**config.mk**
```make
export PLATFORM = asap7
export DESIGN_NAME = ps2_scancode_decoder
export DESIGN_NICKNAME = d
export VERILOG_FILES = /design/src/rtl/ps2_scancode_decoder.sv
export SDC_FILE = /design/constraint.sdc
export NUM_CORES = 1
export LEC_CHECK = 0
export ABC_CLOCK_PERIOD_IN_PS = 1240
export BUFFER_PORTS_ARGS = -buffer_cell BUFx2_ASAP7_75t_R
export CAP_MARGIN = 10
export CORE_ASPECT_RATIO = 0.8
export CORE_MARGIN = 1.2
export CORE_UTILIZATION = 65
export CORNER = WC
export CTS_CLUSTER_SIZE = 12
export DETAILED_ROUTE_END_ITERATION = 8
export PLACE_DENSITY_LB_ADDON = 0.05
export REMOVE_ABC_BUFFERS = 1
export SKIP_CTS_REPAIR_TIMING = 1
export SYNTH_ARGS = -nofsm -noshare
export SYNTH_HDL_FRONTEND = slang
export SYNTH_SLANG_ARGS = --single-unit
```
**constraint.sdc**
```tcl
# times in ps, capacitances in fF
create_clock -name i_clk -period 1240 [get_ports i_clk]
set_input_delay 124 -clock i_clk [delete_from_list [all_inputs] [get_ports i_clk]]
set_output_delay 124 -clock i_clk [all_outputs]
set_load 1 [all_outputs]
```
**src/rtl/ps2_scancode_decoder.sv**
```systemverilog
// ---------------------------------------------------------------------------------------------
// ps2_scancode_decoder
//
// Turns the raw byte stream of a PS/2 keyboard into key events. A parser FSM folds the E0/F0/E1
// prefixes into one {extended, release, code} event per key action. Events go into a small
// first-word-fall-through FIFO that the consumer pops with i_ack.
//
// Optional build macro: PS2_MODIFIER_TRACK_EN
//   Defined   -> o_mods follows shift/ctrl/alt/caps-lock state from every decoded event.
//   Undefined -> o_mods is tied to zero and no tracking logic is built.
//
// Parameters
//   FIFO_DEPTH  event FIFO depth in entries (power of two, >= 2)
//
// Ports
//   i_clk       system clock, rising edge
//   i_rst_n     asynchronous active-low reset
//   i_data      received byte from the PS/2 host driver
//   i_ready     one-cycle strobe, i_data valid
//   i_error     one-cycle strobe, driver frame/timeout error
//   i_ack       pop the FIFO head (ignored while o_valid is low)
//   o_valid     FIFO non-empty
//   o_code      head event scancode
//   o_release   head event is a break (key up)
//   o_extended  head event carried an E0/E1 prefix
//   o_overflow  one-cycle pulse when an event is dropped on a full FIFO
//   o_mods      {caps_lock, alt, ctrl, shift}
// ---------------------------------------------------------------------------------------------
module ps2_scancode_decoder #(
  parameter int unsigned FIFO_DEPTH = 4
) (
  input  logic       i_clk,
  input  logic       i_rst_n,
  input  logic [7:0] i_data,
  input  logic       i_ready,
  input  logic       i_error,
  input  logic       i_ack,
  output logic       o_valid,
  output logic [7:0] o_code,
  output logic       o_release,
  output logic       o_extended,
  output logic       o_overflow,
  output logic [3:0] o_mods
);

  localparam int unsigned AW = $clog2(FIFO_DEPTH);
  localparam logic [AW:0] PtrOne = {{AW{1'b0}}, 1'b1};

  // Protocol bytes
  localparam logic [7:0] ByteExt   = 8'hE0;
  localparam logic [7:0] ByteBrk   = 8'hF0;
  localparam logic [7:0] BytePause = 8'hE1;

  typedef enum logic [2:0] {
    StIdle,
    StExt,
    StBrk,
    StExtBrk,
    StPause
  } state_e;

  state_e     r_state, w_state_nxt;
  logic [2:0] r_skip, w_skip_nxt;

  logic       w_push;
  logic       w_ev_ext;
  logic       w_ev_rel;
  logic [7:0] w_ev_code;
  logic       w_discard;

  // ---------------------------------------------------------------------------
  // Parser
  // ---------------------------------------------------------------------------

  // Keyboard status/response bytes that never form key events when seen on their own.
  always_comb begin
    w_discard = 1'b0;
    case (i_data)
      8'h00, 8'hAA, 8'hEE, 8'hFA, 8'hFC, 8'hFD, 8'hFE, 8'hFF: w_discard = 1'b1;
      default:                                                  w_discard = 1'b0;
    endcase
  end

  always_comb begin
    w_state_nxt = r_state;
    w_skip_nxt  = r_skip;
    w_push      = 1'b0;
    w_ev_ext    = 1'b0;
    w_ev_rel    = 1'b0;
    w_ev_code   = i_data;

    if (i_error) begin
      // Error wins over a same-cycle byte; any partial prefix is thrown away.
      w_state_nxt = StIdle;
      w_skip_nxt  = 3'd0;
    end else if (i_ready) begin
      case (r_state)
        StIdle: begin
          if (i_data == ByteExt) begin
            w_state_nxt = StExt;
          end else if (i_data == ByteBrk) begin
            w_state_nxt = StBrk;
          end else if (i_data == BytePause) begin
            // E1 is followed by 7 more bytes that carry no further information.
            w_state_nxt = StPause;
            w_skip_nxt  = 3'd7;
          end else if (!w_discard) begin
            w_push = 1'b1;
          end
        end
        StExt: begin
          if (i_data == ByteBrk) begin
            w_state_nxt = StExtBrk;
          end else begin
            w_push      = 1'b1;
            w_ev_ext    = 1'b1;
            w_state_nxt = StIdle;
          end
        end
        StBrk: begin
          w_push      = 1'b1;
          w_ev_rel    = 1'b1;
          w_state_nxt = StIdle;
        end
        StExtBrk: begin
          w_push      = 1'b1;
          w_ev_ext    = 1'b1;
          w_ev_rel    = 1'b1;
          w_state_nxt = StIdle;
        end
        StPause: begin
          w_skip_nxt = r_skip - 3'd1;
          if (r_skip == 3'd1) begin
            w_push      = 1'b1;
            w_ev_ext    = 1'b1;
            w_ev_code   = BytePause;
            w_state_nxt = StIdle;
          end
        end
        default: begin
          w_state_nxt = StIdle;
          w_skip_nxt  = 3'd0;
        end
      endcase
    end
  end

  always_ff @(posedge i_clk or negedge i_rst_n) begin
    if (!i_rst_n) begin
      r_state <= StIdle;
      r_skip  <= 3'd0;
    end else begin
      r_state <= w_state_nxt;
      r_skip  <= w_skip_nxt;
    end
  end

  // ---------------------------------------------------------------------------
  // Event FIFO (first-word-fall-through)
  // ---------------------------------------------------------------------------

  // Entry layout: {extended, release, code}
  logic [9:0]  r_mem [FIFO_DEPTH];
  logic [AW:0] r_wptr, r_rptr;
  logic        r_overflow;

  logic        w_empty;
  logic        w_full;
  logic        w_pop;
  logic        w_wr;
  logic        w_drop;
  logic [9:0]  w_head;

  // The extra pointer MSB separates full (MSBs differ) from empty (MSBs equal).
  assign w_empty = (r_wptr == r_rptr);
  assign w_full  = (r_wptr[AW] != r_rptr[AW]) && (r_wptr[AW-1:0] == r_rptr[AW-1:0]);
  assign w_pop   = i_ack && !w_empty;
  // A pop in the same cycle frees the slot, so a full FIFO can still accept.
  assign w_wr    = w_push && (!w_full || w_pop);
  assign w_drop  = w_push && w_full && !w_pop;

  always_ff @(posedge i_clk or negedge i_rst_n) begin
    if (!i_rst_n) begin
      for (int i = 0; i < FIFO_DEPTH; i++) begin
        r_mem[i] <= 10'd0;
      end
    end else if (w_wr) begin
      r_mem[r_wptr[AW-1:0]] <= {w_ev_ext, w_ev_rel, w_ev_code};
    end
  end

  always_ff @(posedge i_clk or negedge i_rst_n) begin
    if (!i_rst_n) begin
      r_wptr     <= '0;
      r_rptr     <= '0;
      r_overflow <= 1'b0;
    end else begin
      if (w_wr) begin
        r_wptr <= r_wptr + PtrOne;
      end
      if (w_pop) begin
        r_rptr <= r_rptr + PtrOne;
      end
      r_overflow <= w_drop;
    end
  end

  assign w_head     = w_empty ? 10'd0 : r_mem[r_rptr[AW-1:0]];
  assign o_valid    = !w_empty;
  assign o_extended = w_head[9];
  assign o_release  = w_head[8];
  assign o_code     = w_head[7:0];
  assign o_overflow = r_overflow;

  // ---------------------------------------------------------------------------
  // Modifier tracking
  // ---------------------------------------------------------------------------
`ifdef PS2_MODIFIER_TRACK_EN
  localparam logic [7:0] CodeLShift = 8'h12;
  localparam logic [7:0] CodeRShift = 8'h59;
  localparam logic [7:0] CodeCtrl   = 8'h14;
  localparam logic [7:0] CodeAlt    = 8'h11;
  localparam logic [7:0] CodeCaps   = 8'h58;

  logic r_lshift, r_rshift, r_lctrl, r_rctrl, r_lalt, r_ralt, r_caps;
  logic w_make;

  assign w_make = !w_ev_rel;

  // Follows decoded events even when the FIFO drops them, so held-key state never desyncs.
  always_ff @(posedge i_clk or negedge i_rst_n) begin
    if (!i_rst_n) begin
      r_lshift <= 1'b0;
      r_rshift <= 1'b0;
      r_lctrl  <= 1'b0;
      r_rctrl  <= 1'b0;
      r_lalt   <= 1'b0;
      r_ralt   <= 1'b0;
      r_caps   <= 1'b0;
    end else if (w_push) begin
      if (!w_ev_ext && w_ev_code == CodeLShift) r_lshift <= w_make;
      if (!w_ev_ext && w_ev_code == CodeRShift) r_rshift <= w_make;
      if (!w_ev_ext && w_ev_code == CodeCtrl)   r_lctrl  <= w_make;
      if (w_ev_ext  && w_ev_code == CodeCtrl)   r_rctrl  <= w_make;
      if (!w_ev_ext && w_ev_code == CodeAlt)    r_lalt   <= w_make;
      if (w_ev_ext  && w_ev_code == CodeAlt)    r_ralt   <= w_make;
      // Typematic repeats are makes too, so each one toggles.
      if (!w_ev_ext && w_make && w_ev_code == CodeCaps) r_caps <= !r_caps;
    end
  end

  assign o_mods = {r_caps, r_lalt | r_ralt, r_lctrl | r_rctrl, r_lshift | r_rshift};
`else
  assign o_mods = 4'd0;
`endif

endmodule

```
==> After elaboration in Yosys (flattened, before gate mapping) <==
Cells that the tools add are included.
Widths: inputs -> output; s select.
{ "word_totals": {"output_inout_bits": 16, "in_bits": 13, "register_bits": 53} }
{ "op_classes": {"n_addsub": 3, "order_cmp": 3, "bitwise_logic": 2, "mux": 41, "eq_ne": 24, "reduce_logical": 18} }
{ "ops": {"columns": ["cell", "n"], "rows": [
  ["$eq 8x8->1 const B", 10],
  ["$bwmux 40", 1],
  ["$mux 10", 4],
  ["$mux 3", 11],
  ["$mux 8", 4],
  ["$bmux 10 s2", 1],
  ["$demux 10 s2", 1],
  ["$pmux 3 s3", 2],
  ["$mux 1", 14],
  ["$ne 3x3->1 const B", 4],
  ["$logic_not 8->1", 1],
  ["$reduce_or 8->1", 1],
  ["$add 3x1->3 const B", 2],
  ["$eq 3x1->1 const B", 2],
  ["$eq 3x2->1 const B", 2],
  ["$ge 3x3->1 const B", 2],
  ["$logic_and 1x1->1", 6],
  ["$not 2->3", 2],
  ["$ne 5x5->1 const B", 1],
  ["$reduce_and 5->1", 1],
  ["$pmux 1 s4", 1],
  ["$eq 3x3->1", 1],
  ["$eq 3x3->1 const B", 1],
  ["$logic_not 1->1", 3],
  ["other kinds (13)", 13]
]} }

==> Logic depth before layout (Yosys ltp) <==
Gate-level depths: netlist of the first run.
{ "logic_depth": {"word_depth": 12, "mapped_depth": 8, "depth_no_buf": 6} }

==> Least setup slack after synthesis of the first run <==
Ideal clock, no wire load.
{ "synth_path": {"kind": "input -> register", "from": "in i_data[1]", "to": "reg r_mem[1] (netlist name)", "t_arrival_ps": 486.6, "t_required_ps": 1201.5, "path_buffers": 2, "setup_slack_ps": 714.9, "path_stages": 8, "cell_sequence": "BUFx6f OR4x1 OR3x1 AO221x2 AO22x1 AND2x2 BUFx3 OAI21x1"} }
{ "synth_via": {"elab_chain_len": 11} }
{ "synth_lines": {"columns": ["element", "line_no", "source"], "rows": [
  ["from (decl)", "34", "input logic [7:0] i_data,"],
  ["$eq 8x8->1 / $logic_not 8->1 (equally long branches)", "78", "case (i_data)"],
  ["$reduce_or 8->1", "78", null],
  ["$mux 1", "78", null],
  ["$mux 1", "107", "end else if (!w_discard) begin"],
  ["$mux 1", "103", "end else if (i_data == BytePause) begin"],
  ["$mux 1", "101", "end else if (i_data == ByteBrk) begin"],
  ["$mux 1", "99", "if (i_data == ByteExt) begin"],
  ["$pmux 1 s4", "97", "case (r_state)"],
  ["$mux 1", "96", "end else if (i_ready) begin"],
  ["$mux 1", "92", "if (i_error) begin"],
  ["$logic_and 1x1->1", "179", "assign w_wr = w_push && (!w_full || w_pop);"],
  ["to (signal, indexed assignment)", "188", "r_mem[r_wptr[AW-1:0]] <= {w_ev_ext, w_ev_rel, w_ev_code};"],
  ["to (decl)", "163", "logic [9:0] r_mem [FIFO_DEPTH];"]
]} }
Several ways; a longest one is shown, not always the timed one.
A chain may end at the register's enable or synchronous reset.

==> Final worst setup path of the first run <==
{ "layout_path": {"from": "reg r_rptr[1]", "to": "out o_code[3]"} }
{ "layout_via": {"elab_chain_len": 5} }
{ "layout_lines": {"columns": ["element", "line_no", "source"], "rows": [
  ["from (decl)", "164", "logic [AW:0] r_wptr, r_rptr;"],
  ["from (signal assigned)", "202", "r_rptr <= r_rptr + PtrOne;"],
  ["$not 2->3 (not written as such)", "208", "assign w_head = w_empty ? 10'd0 : r_mem[r_rptr[AW-1:0]];"],
  ["$bmux 10 s2", "208", null],
  ["$mux 10 (not written as such) (2 in a row)", "208", null],
  ["$mux 10 *", "208", null],
  ["to (decl)", "39", "output logic [7:0] o_code,"]
]} }
Every way passes the cells marked *; elsewhere a longest branch is shown, timed or not. The select of a mux whose other input is x is not followed.

==> out/qor.csv, run 1 <==
stage,metric,value,unit
timing,slew_headroom,20.6,%
layout,diodes,0,
timing,min_period_over_period,55.3,%
placed_design,place_ws,623,ps
critical_path,crit_type,reg -> out,
critical_path,r2r-start,r_rptr[1],
power,p_leak,461,nW
die,core-area,69.3,um^2
placed_design,io_buffers,24,
routing,drt_wl_total,950,um
timing,setup_tns,0,ps
routing,dr.pass1.iters,4,
clock_network,cts_root_buf,BUFx2,
critical_path,required,1116,ps
power,p_seq_share,40.4,%
critical_path,crit_path_start_kind,flop,
critical_path,cp_num_buf_inv,2,
timing,finalMaxSlewViolations,0,
power,pwr-share-clk,8.6,%
layout,nNetsFinal,420,
timing,tightest_slew,254,ps
yosys,yosys_register_bits,53,
min_path,hold_class,in -> async,
clock_network,insertion_delay,86,ps
routing,antenna_left,0,
routing,first_iter_violations,116,
routing,vias,3442,
critical_path,cp_common_cell,BUFx2,
critical_path,critPathArrivalTime,562,ps
yosys,netlist_area,47.7,um^2
timing,rsz0062_at_grt,false,
clock_network,clock_sinks,53,
yosys,yosys.area.top_type,DFFASRHQNx1,
yosys,ys.flop_type,DFFASRHQNx1,
yosys,synth.distinct_cells,36,
clock_network,clock_path_buffers,2,
critical_path,cp_slowest_cell,DFFASRHQNx1,
placed_design,dp.final_hpwl,727,um
yosys,avgSynthCellArea,0.139,um^2
layout,multi_input_area,23.8,um^2
yosys,netlist.area_leader.share,42.1,%
timing,setup_ws,554,ps
power,cell_internal_pwr,0.124,mW
clock_network,cts_buffers,5,
timing,min_period,686,ps
outcome,status,completed,
timing,timing.hold.ws,33.6,ps
yosys,async_reset_ff_share,100,%
timing,fin_skew,12.4,ps
timing,fmax,1460,MHz
layout,fillers,383,
power,max-vdd-ir-drop,1770,uV
die,start_util,68.9,%
placed_design,gp_congestion,0.582,
critical_path,rrSetupSlack,607,ps
critical_path,crit_family,flip-flops,
critical_path,crit_fanout,31,
yosys,synth_most_common_cell,DFFASRHQNx1,
yosys,synth_commonest_cells,"DFFASRHQNx1, INVx1, AOI21x1, AND3x1, NAND2x1",
die,rows,27,
clock_network,clk_pin_slew_worst_paths,69,ps
yosys,synth_seq_area_share,42.1,%
layout,syn_to_final_growth,9.41,%
global_routing,globalRoute.totalOverflow,0,
critical_path,cp-end-kind,primary output,
global_routing,grt_pass1_vias,2930,
critical_path,ff2ff_path_depth,6,
die,dieArea,121,um^2
global_routing,gr-usage-all-layers,9.73,%
critical_path,timing.rr.end,r_wptr[2],
global_routing,grt_max_degree,38,
yosys,synthTopCellsByArea,"DFFASRHQNx1, AOI21x1, OA211x2",
routing,routed_via_density,7.47,
timing,setup_viol,0,
power,share_comb_of_total_power,51.1,%
critical_path,crit_chain,BUFx2 -> NAND2x1 -> OA211x2 -> OA21x2 -> BUFx2,
clock_network,cts_max_level,2,
power,swShare,38.3,%
critical_path,crit_path_max_incr_delay,172,ps
die,chipWidth,12.0,um
routing,routedWlPerCell,2.06,um
timing,hold_viol,0,
yosys,syn_inst,344,
yosys,synth_warnings,1,
layout,drive_gt1_share,27.0,%
power,p_sw,0.0773,mW
power,power.density,3870,nW/um^2
run,maxCapViolations,0,
global_routing,grt_pass1_wl,1520,um
clock_network,cts_tree,done,
routing,drcViolationCount,0,
layout,final-seq-area,20.1,um^2
die,io-pin-count,29,
die,die_y,10.1,um
[layout make-up]
cell class / count / area share (%)
Inverter: 37 / 3.13
Sequential cell: 53 / 38.5
Clock buffer: 7 / 1.17
Timing Repair Buffer: 27 / 3.77
Tap cell: 54 / 3.02
Multi-Input combinational cell: 226 / 45.7
Tie cell: 57 / 4.78
[worst register-to-register path: stages, from the launching register on]
cell and delay (ps):
DFFASRHQNx1 172, XOR2x2 82, OR4x1 46, AND4x1 62
AO22x1 96, AND2x2 94, XNOR2x2 57
[cell usage in the layout, fill, tap and decap left out]
master | netlist | layout
TIELOx1 | 1 | 4
AO32x2 | 1 | 1
NAND2x1 | 28 | 28
XNOR2x2 | 5 | 5
AO21x1 | 9 | 9
OR3x1 | 9 | 9
NOR3x1 | 1 | 1
OA21x2 | 18 | 18
AO22x1 | 1 | 1
TIEHIx1 | 1 | 53
OR5x1 | 2 | 2
BUFx8 | 0 | 1
XOR2x2 | 3 | 3
OR2x2 | 3 | 3
OR4x1 | 5 | 5
AO31x2 | 1 | 1
NAND2x2 | 3 | 3
OA22x2 | 1 | 1
AO221x2 | 1 | 1
AOI21x1 | 34 | 34
AND3x1 | 32 | 32
OA31x2 | 1 | 1
OA211x2 | 25 | 25
DFFASRHQNx1 | 53 | 53
BUFx2 | 22 | 33
AND4x1 | 8 | 8
INVx1 | 36 | 36
OAI21x1 | 7 | 7
AND5x1 | 1 | 1
INVx2 | 1 | 1
NAND3x1 | 1 | 1
XNOR2x1 | 1 | 1
AOI22x1 | 2 | 2
NOR2x1 | 10 | 10
AND2x2 | 13 | 13
[through the flow]
stage	utilization [%]	instance area, um^2	instances	total power, mW
floorplan	-	48.1	373	0.160
global placement	74.5	51.6	454	0.183
detailed placement	74.5	51.6	454	0.185
CTS	75.4	52.2	461	0.202
global route	75.4	52.2	461	0.210
finish	75.4	52.2	461	0.202
[metal layers]
| metal | GRT usage, % | routed length [um] | vias up |
|---|---|---|---|
| M1 | - | - | 1246 |
| M6 | 0 | 0 | 0 |
| M2 | 23.6 | 345 | 1864 |
| M7 | 0 | 0 | - |
| M5 | 2.09 | 28 | 0 |
| M3 | 18.8 | 449 | 298 |
| M4 | 2.93 | 127 | 34 |
[cell families after synthesis]
kind of cell    synth area share [%]
simple gates                    22.5
compound gates                  24.4
buf+inv                         7.76
flops                           42.1
xor+xnor                        3.06
other cells                    0.183
[worst max path at each step]
stage / start / endpoint / slack, ps / cells past startpoint
2_1_floorplan: r_rptr[1] / r_wptr[2] / 519 / 6
3_3_place_gp: i_data[3] / r_wptr[2] / 629 / 7
3_5_place_dp: i_data[7] / r_wptr[2] / 623 / 7
4_1_cts: r_rptr[1] / o_code[3] / 555 / 5
5_1_grt: r_rptr[1] / o_release / 532 / 5
6_report: r_rptr[1] / o_code[3] / 554 / 5
[registers in the layout, indices dropped and copies added, names as in the netlist]
| register | cells |
|---|---|
| r_mem | 40 |
| r_wptr | 3 |
| r_state | 3 |
| r_rptr | 3 |
| o_overflow | 1 |
| r_skip | 3 |
[power groups by stage]
stage               clock [mW]  combinational (mW)  sequential, mW
finish                  0.0174               0.103          0.0816
floorplan                    0              0.0752          0.0852
global route            0.0184               0.108          0.0827
global placement             0               0.101          0.0822
CTS                     0.0174               0.103          0.0813
detailed placement           0               0.103          0.0827
No activity file was read; power rests on OpenSTA's default activity.
==> run 2, diff against run 1 <==
Settings changed: ABC_CLOCK_PERIOD_IN_PS 1240 to 660, CORE_UTILIZATION 65 to 60.
Clock period 1240 ps to 660 ps, I/O delays scaled along.
==> run 2 against run 1 <==
Effect of this change: sequential power rose by 83%; hold slack worse by 18 ps; clock skew fell by 1.8 ps; final cell count is 1.3% higher; non-clock buffer count up 3; total power grew 87%; final area grew 0.50%; register-to-register slack worse by 520 ps; utilization fell by 5.1 points; count of clock-buffer cells in the layout unchanged; die area increased by 6.5%; critical path depth is 1 higher; critical path type is now reg -> reg; critical endpoint is now r_mem[14]; largest power group unchanged.
==> out/qor.csv, run 2 (synthesis results as in run 1) <==
stage,metric,value,unit
layout,nNetsFinal,423,
global_routing,grt.busiest_layer,M2,
timing,finalMaxSlewViolations,0,
power,pwr-share-clk,8.4,%
critical_path,crit_family,simple AND/OR/NAND/NOR gates,
clock_network,insertion_delay,88,ps
clock_network,clk_pin_slew_worst_paths,73,ps
timing,tightest_slew,273,ps
power,p_sw,0.145,mW
global_routing,use_m4,2.63,%
placed_design,gp_congestion,0.589,
timing,fin_skew,10.6,ps
clock_network,cts_max_level,2,
critical_path,cp_slowest_cell,DFFASRHQNx1,
power,cell_internal_pwr,0.232,mW
layout,fillers,402,
clock_network,clock_path_buffers,2,
timing,fmax,1740,MHz
placed_design,io_buffers,24,
die,start_util,63.9,%
critical_path,rrSetupSlack,85,ps
timing,slew_headroom,14.6,%
timing,setup_viol,0,
routing,antenna_left,0,
global_routing,globalRoute.totalOverflow,0,
power,swShare,38.3,%
timing,rsz0062_at_grt,false,
routing,routedWlPerCell,1.94,um
global_routing,grt_max_degree,43,
layout,diodes,0,
critical_path,crit_path_max_incr_delay,156,ps
power,p_leak,464,nW
placed_design,place_ws,102,ps
critical_path,crit_type,reg -> reg,
critical_path,crit_fanout,23,
die,dieArea,128,um^2
clock_network,cts_root_buf,BUFx2,
outcome,status,completed,
die,core-area,74.7,um^2
routing,drcViolationCount,0,
critical_path,cp-end-kind,flop,
layout,drive_gt1_share,27.7,%
routing,vias,3339,
timing,min_period,575,ps
power,max-vdd-ir-drop,3410,uV
layout,final_cell_mix,"DFFASRHQNx1, TIEHIx1, BUFx2",
placed_design,dp.final_hpwl,688,um
critical_path,ff2ff_path_depth,6,
layout,final_cell_area,52.5,um^2
global_routing,gr-usage-all-layers,8.91,%
die,rows,28,
global_routing,grt_pass1_wl,1480,um
routing,drt_wl_total,908,um
run,maxCapViolations,0,
layout,final-seq-area,20.1,um^2
routing,wirelength_m2,341,um
power,share_comb_of_total_power,52.1,%
die,io-pin-count,29,
critical_path,critPathArrivalTime,635,ps
power,p_seq_share,39.5,%
clock_network,clock_sinks,53,
layout,regMostFlops,r_mem,
placed_design,dpl-instance-area,51.7,um^2
timing,setup_ws,85.4,ps
critical_path,timing.rr.end,r_mem[14],
layout,syn_to_final_growth,9.96,%
routing,first_iter_violations,150,
critical_path,crit_chain,XOR2x2 -> OR4x1 -> AND3x1 -> AO32x2 -> NAND2x2 -> AO21x1,
routing,m3_length,410,um
min_path,hold_class,in -> async,
routing,m4_length,127,um
power,power.density,7190,nW/um^2
clock_network,cts_buffers,5,
layout,largest_reg_flops,40,
layout,multi_input_area,23.8,um^2
global_routing,grt_pass1_vias,2895,
routing,routed_via_density,7.15,
timing,min_period_over_period,87.1,%
timing,hold_viol,0,
critical_path,required,721,ps
critical_path,cp_num_buf_inv,0,
clock_network,cts_tree,done,
routing,dr.pass1.iters,6,
critical_path,r2r-start,r_rptr[0],
die,chipWidth,12.4,um
global_routing,gr-usage-m3,15.7,%
global_routing,grt_util_m2,23.4,%
critical_path,crit_path_start_kind,flop,
die,die_y,10.4,um
==> run 2: cell types whose count changed in the layout (fill, tap and decap cells not counted) <==
cell | previous run | this run
BUFx2 | 33 | 37
BUFx8 | 1 | 0
INVx4 | 0 | 1
==> run 2: worst max-delay path by stage <==
stage                from        end  cells past startpoint
2_1_floorplan   r_rptr[1]  r_wptr[2]                      6
3_3_place_gp   r_state[2]  r_mem[31]                      6
3_5_place_dp   r_state[2]  r_mem[30]                      6
4_1_cts         r_rptr[0]  r_mem[14]                      6
5_1_grt        r_state[2]  r_mem[34]                      6
6_report        r_rptr[0]  r_mem[14]                      6
==> run 2: metal layers <==
metal / vias up / part of all wire, %
M1: 1254 / -
M2: 1838 / 38
M3: 218 / 45
M4: 29 / 14
M5: 0 / 3.1
M6: 0 / 0
M7: - / 0
==> run 2: final cells by class <==
type | instances | area share [%]
tie | 57 | 4.75
multi-input combinational | 226 | 45.4
tap | 56 | 3.11
sequential | 53 | 38.3
clock inverter | 1 | 0.167
inverter | 37 | 3.11
timing repair buffer | 30 | 4.17
clock buffer | 7 | 0.972
==> run 2: per-stage QoR <==
stage               utilization (%)  hold WS, ps  instances  power, mW  setup TNS (ps)
finish                         70.2         15.2        467      0.377               0
global route                   70.2         13.0        467      0.394               0
CTS                            70.0        -7.27        465      0.378               0
detailed placement             69.2         82.4        457      0.348               0
global placement               69.2         81.2        457      0.345               0
floorplan                         -         37.8        373      0.301            -733
==> run 2: power by group through the flow <==
stage	Sequential, mW	Combinational, mW	Clock [mW]
4_1_cts	0.149	0.197	0.0318
3_3_place_gp	0.150	0.195	0
3_5_place_dp	0.152	0.197	0
6_report	0.149	0.197	0.0317
5_1_grt	0.151	0.209	0.0336
2_1_floorplan	0.160	0.141	0
==> run 3, diff against run 2 <==
Settings changed: GPL_ROUTABILITY_DRIVEN set to 1, PLACE_DENSITY set to 0.82, PLACE_DENSITY_LB_ADDON 0.05 to not set.
==> run 3 against run 2 <==
Effect of this change: fmax about the same; hold slack worse by 7.9 ps; clock skew is 0.26 ps lower; critical path depth unchanged; non-clock buffer count up 1; sequential cell count is the same; critical endpoint is now r_wptr[2]; largest power group unchanged.
==> out/qor.csv, run 3 (synthesis results as in run 1) <==
stage,metric,value,unit
outcome,status,completed,
timing,setup_ws,85.6,ps
power,pwr-share-clk,8.2,%
global_routing,gr-usage-all-layers,8.70,%
routing,routed_via_density,7.11,
critical_path,ff2ff_path_depth,6,
routing,drcViolationCount,0,
routing,antenna_left,0,
layout,regMostFlops,r_mem,
die,start_util,63.9,%
timing,finalMaxSlewViolations,0,
die,dieArea,128,um^2
layout,drive_gt1_share,27.9,%
clock_network,cts_buffers,5,
placed_design,dp.final_hpwl,694,um
routing,dr.pass1.iters,4,
power,swShare,38.1,%
timing,fin_skew,10.3,ps
die,die_y,10.4,um
critical_path,rrSetupSlack,86,ps
clock_network,cts_max_level,2,
die,rows,28,
timing,timing.hold.ws,7.24,ps
layout,syn_to_final_growth,10.1,%
layout,fillers,394,
layout,largest_reg_flops,40,
layout,final_cell_mix,"DFFASRHQNx1, TIEHIx1, BUFx2",
layout,fin_cells,468,
placed_design,place_ws,101,ps
critical_path,crit_family,simple AND/OR/NAND/NOR gates,
power,power,0.377,mW
min_path,hold_class,in -> async,
timing,rsz0062_at_grt,false,
power,cell_internal_pwr,0.233,mW
clock_network,cts_root_buf,BUFx2,
placed_design,gp_congestion,0.611,
timing,tightest_slew,229,ps
power,share_comb_of_total_power,52.9,%
global_routing,grt_pass1_wl,1460,um
timing,min_period,574,ps
timing,hold_viol,0,
critical_path,crit_path_max_incr_delay,148,ps
global_routing,grt_pass1_vias,2922,
critical_path,crit_path_start_kind,flop,
die,core-area,74.7,um^2
routing,routedWlPerCell,1.93,um
critical_path,critPathArrivalTime,635,ps
routing,vias,3327,
power,power.density,7180,nW/um^2
critical_path,cp-end-kind,flop,
critical_path,timing.rr.end,r_wptr[2],
run,maxCapViolations,0,
clock_network,insertion_delay,86,ps
power,max-vdd-ir-drop,3160,uV
layout,nNetsFinal,424,
timing,setup_tns,0,ps
layout,diodes,0,
die,chipWidth,12.4,um
placed_design,io_buffers,24,
clock_network,cts_tree,done,
critical_path,startpoint,r_state[2],
critical_path,cp_num_buf_inv,1,
power,p_leak,465,nW
routing,drt_wl_total,901,um
routing,first_iter_violations,103,
critical_path,required,721,ps
global_routing,grt_max_degree,43,
critical_path,r2r-start,r_state[2],
global_routing,globalRoute.totalOverflow,0,
power,p_sw,0.144,mW
timing,min_period_over_period,87.0,%
critical_path,cp_slowest_cell,DFFASRHQNx1,
clock_network,clock_path_buffers,2,
die,io-pin-count,29,
clock_network,clk_pin_slew_worst_paths,66,ps
power,p_seq_share,38.9,%
placed_design,placed_cells,459,
critical_path,crit_fanout,11,
critical_path,crit_chain,INVx2 -> AND5x1 -> AO221x2 -> AO22x1 -> AND2x2 -> XNOR2x2,
clock_network,clock_sinks,53,
timing,fmax,1740,MHz
critical_path,crit_type,reg -> reg,
timing,slew_headroom,28.3,%
timing,setup_viol,0,
[run 3: how the worst max path moves through the flow]
stage | end | depth (start not counted) | slack, ps
floorplan | r_wptr[2] | 6 | -61
finish | r_wptr[2] | 6 | 86
CTS | r_wptr[2] | 6 | 93
global placement | r_mem[36] | 6 | 110
detailed placement | r_mem[38] | 6 | 101
global route | r_mem[36] | 6 | 70
[run 3: power by group through the flow]
stage          registers (mW)  clock network, mW  logic [mW]
6_report                0.147             0.0310       0.199
2_1_floorplan           0.160                  0       0.141
3_3_place_gp            0.148                  0       0.197
3_5_place_dp            0.149                  0       0.200
5_1_grt                 0.149             0.0333       0.211
4_1_cts                 0.147             0.0314       0.200
[run 3: worst reg2reg max path, delay by kind of cell, from the launching register on]
family	cells	stage delay [ps]
AOI/OAI and AO/OA	2	133
xor gates and xnor gates	1	58
buffers and inverters	1	45
DFF	1	148
and+or+nand+nor	2	168
[run 3: final cells by class]
class	count	area, um^2	area share (%)
timing repair buffer	31	2.27	4.33
clock buffer	8	0.583	1.11
multi-input combinational	226	23.8	45.4
tie	57	2.49	4.74
inverter	37	1.63	3.11
sequential	53	20.1	38.2
tap	56	1.63	3.11
[run 3: metrics by stage]
stage	utilization [%]	area, um^2
after floorplan	-	48.1
after global placement	69.5	51.9
final	70.3	52.5
after detailed placement	69.5	51.9
after CTS	70.2	52.5
after global routing	70.3	52.5
[run 3: per-layer routing]
metal	global-route usage (%)	wire, um	vias up
M7	0	0	-
M6	0	0	0
M5	2.19	27	0
M4	1.91	123	29
M3	15.7	409	256
M2	23.0	341	1787
M1	-	-	1255
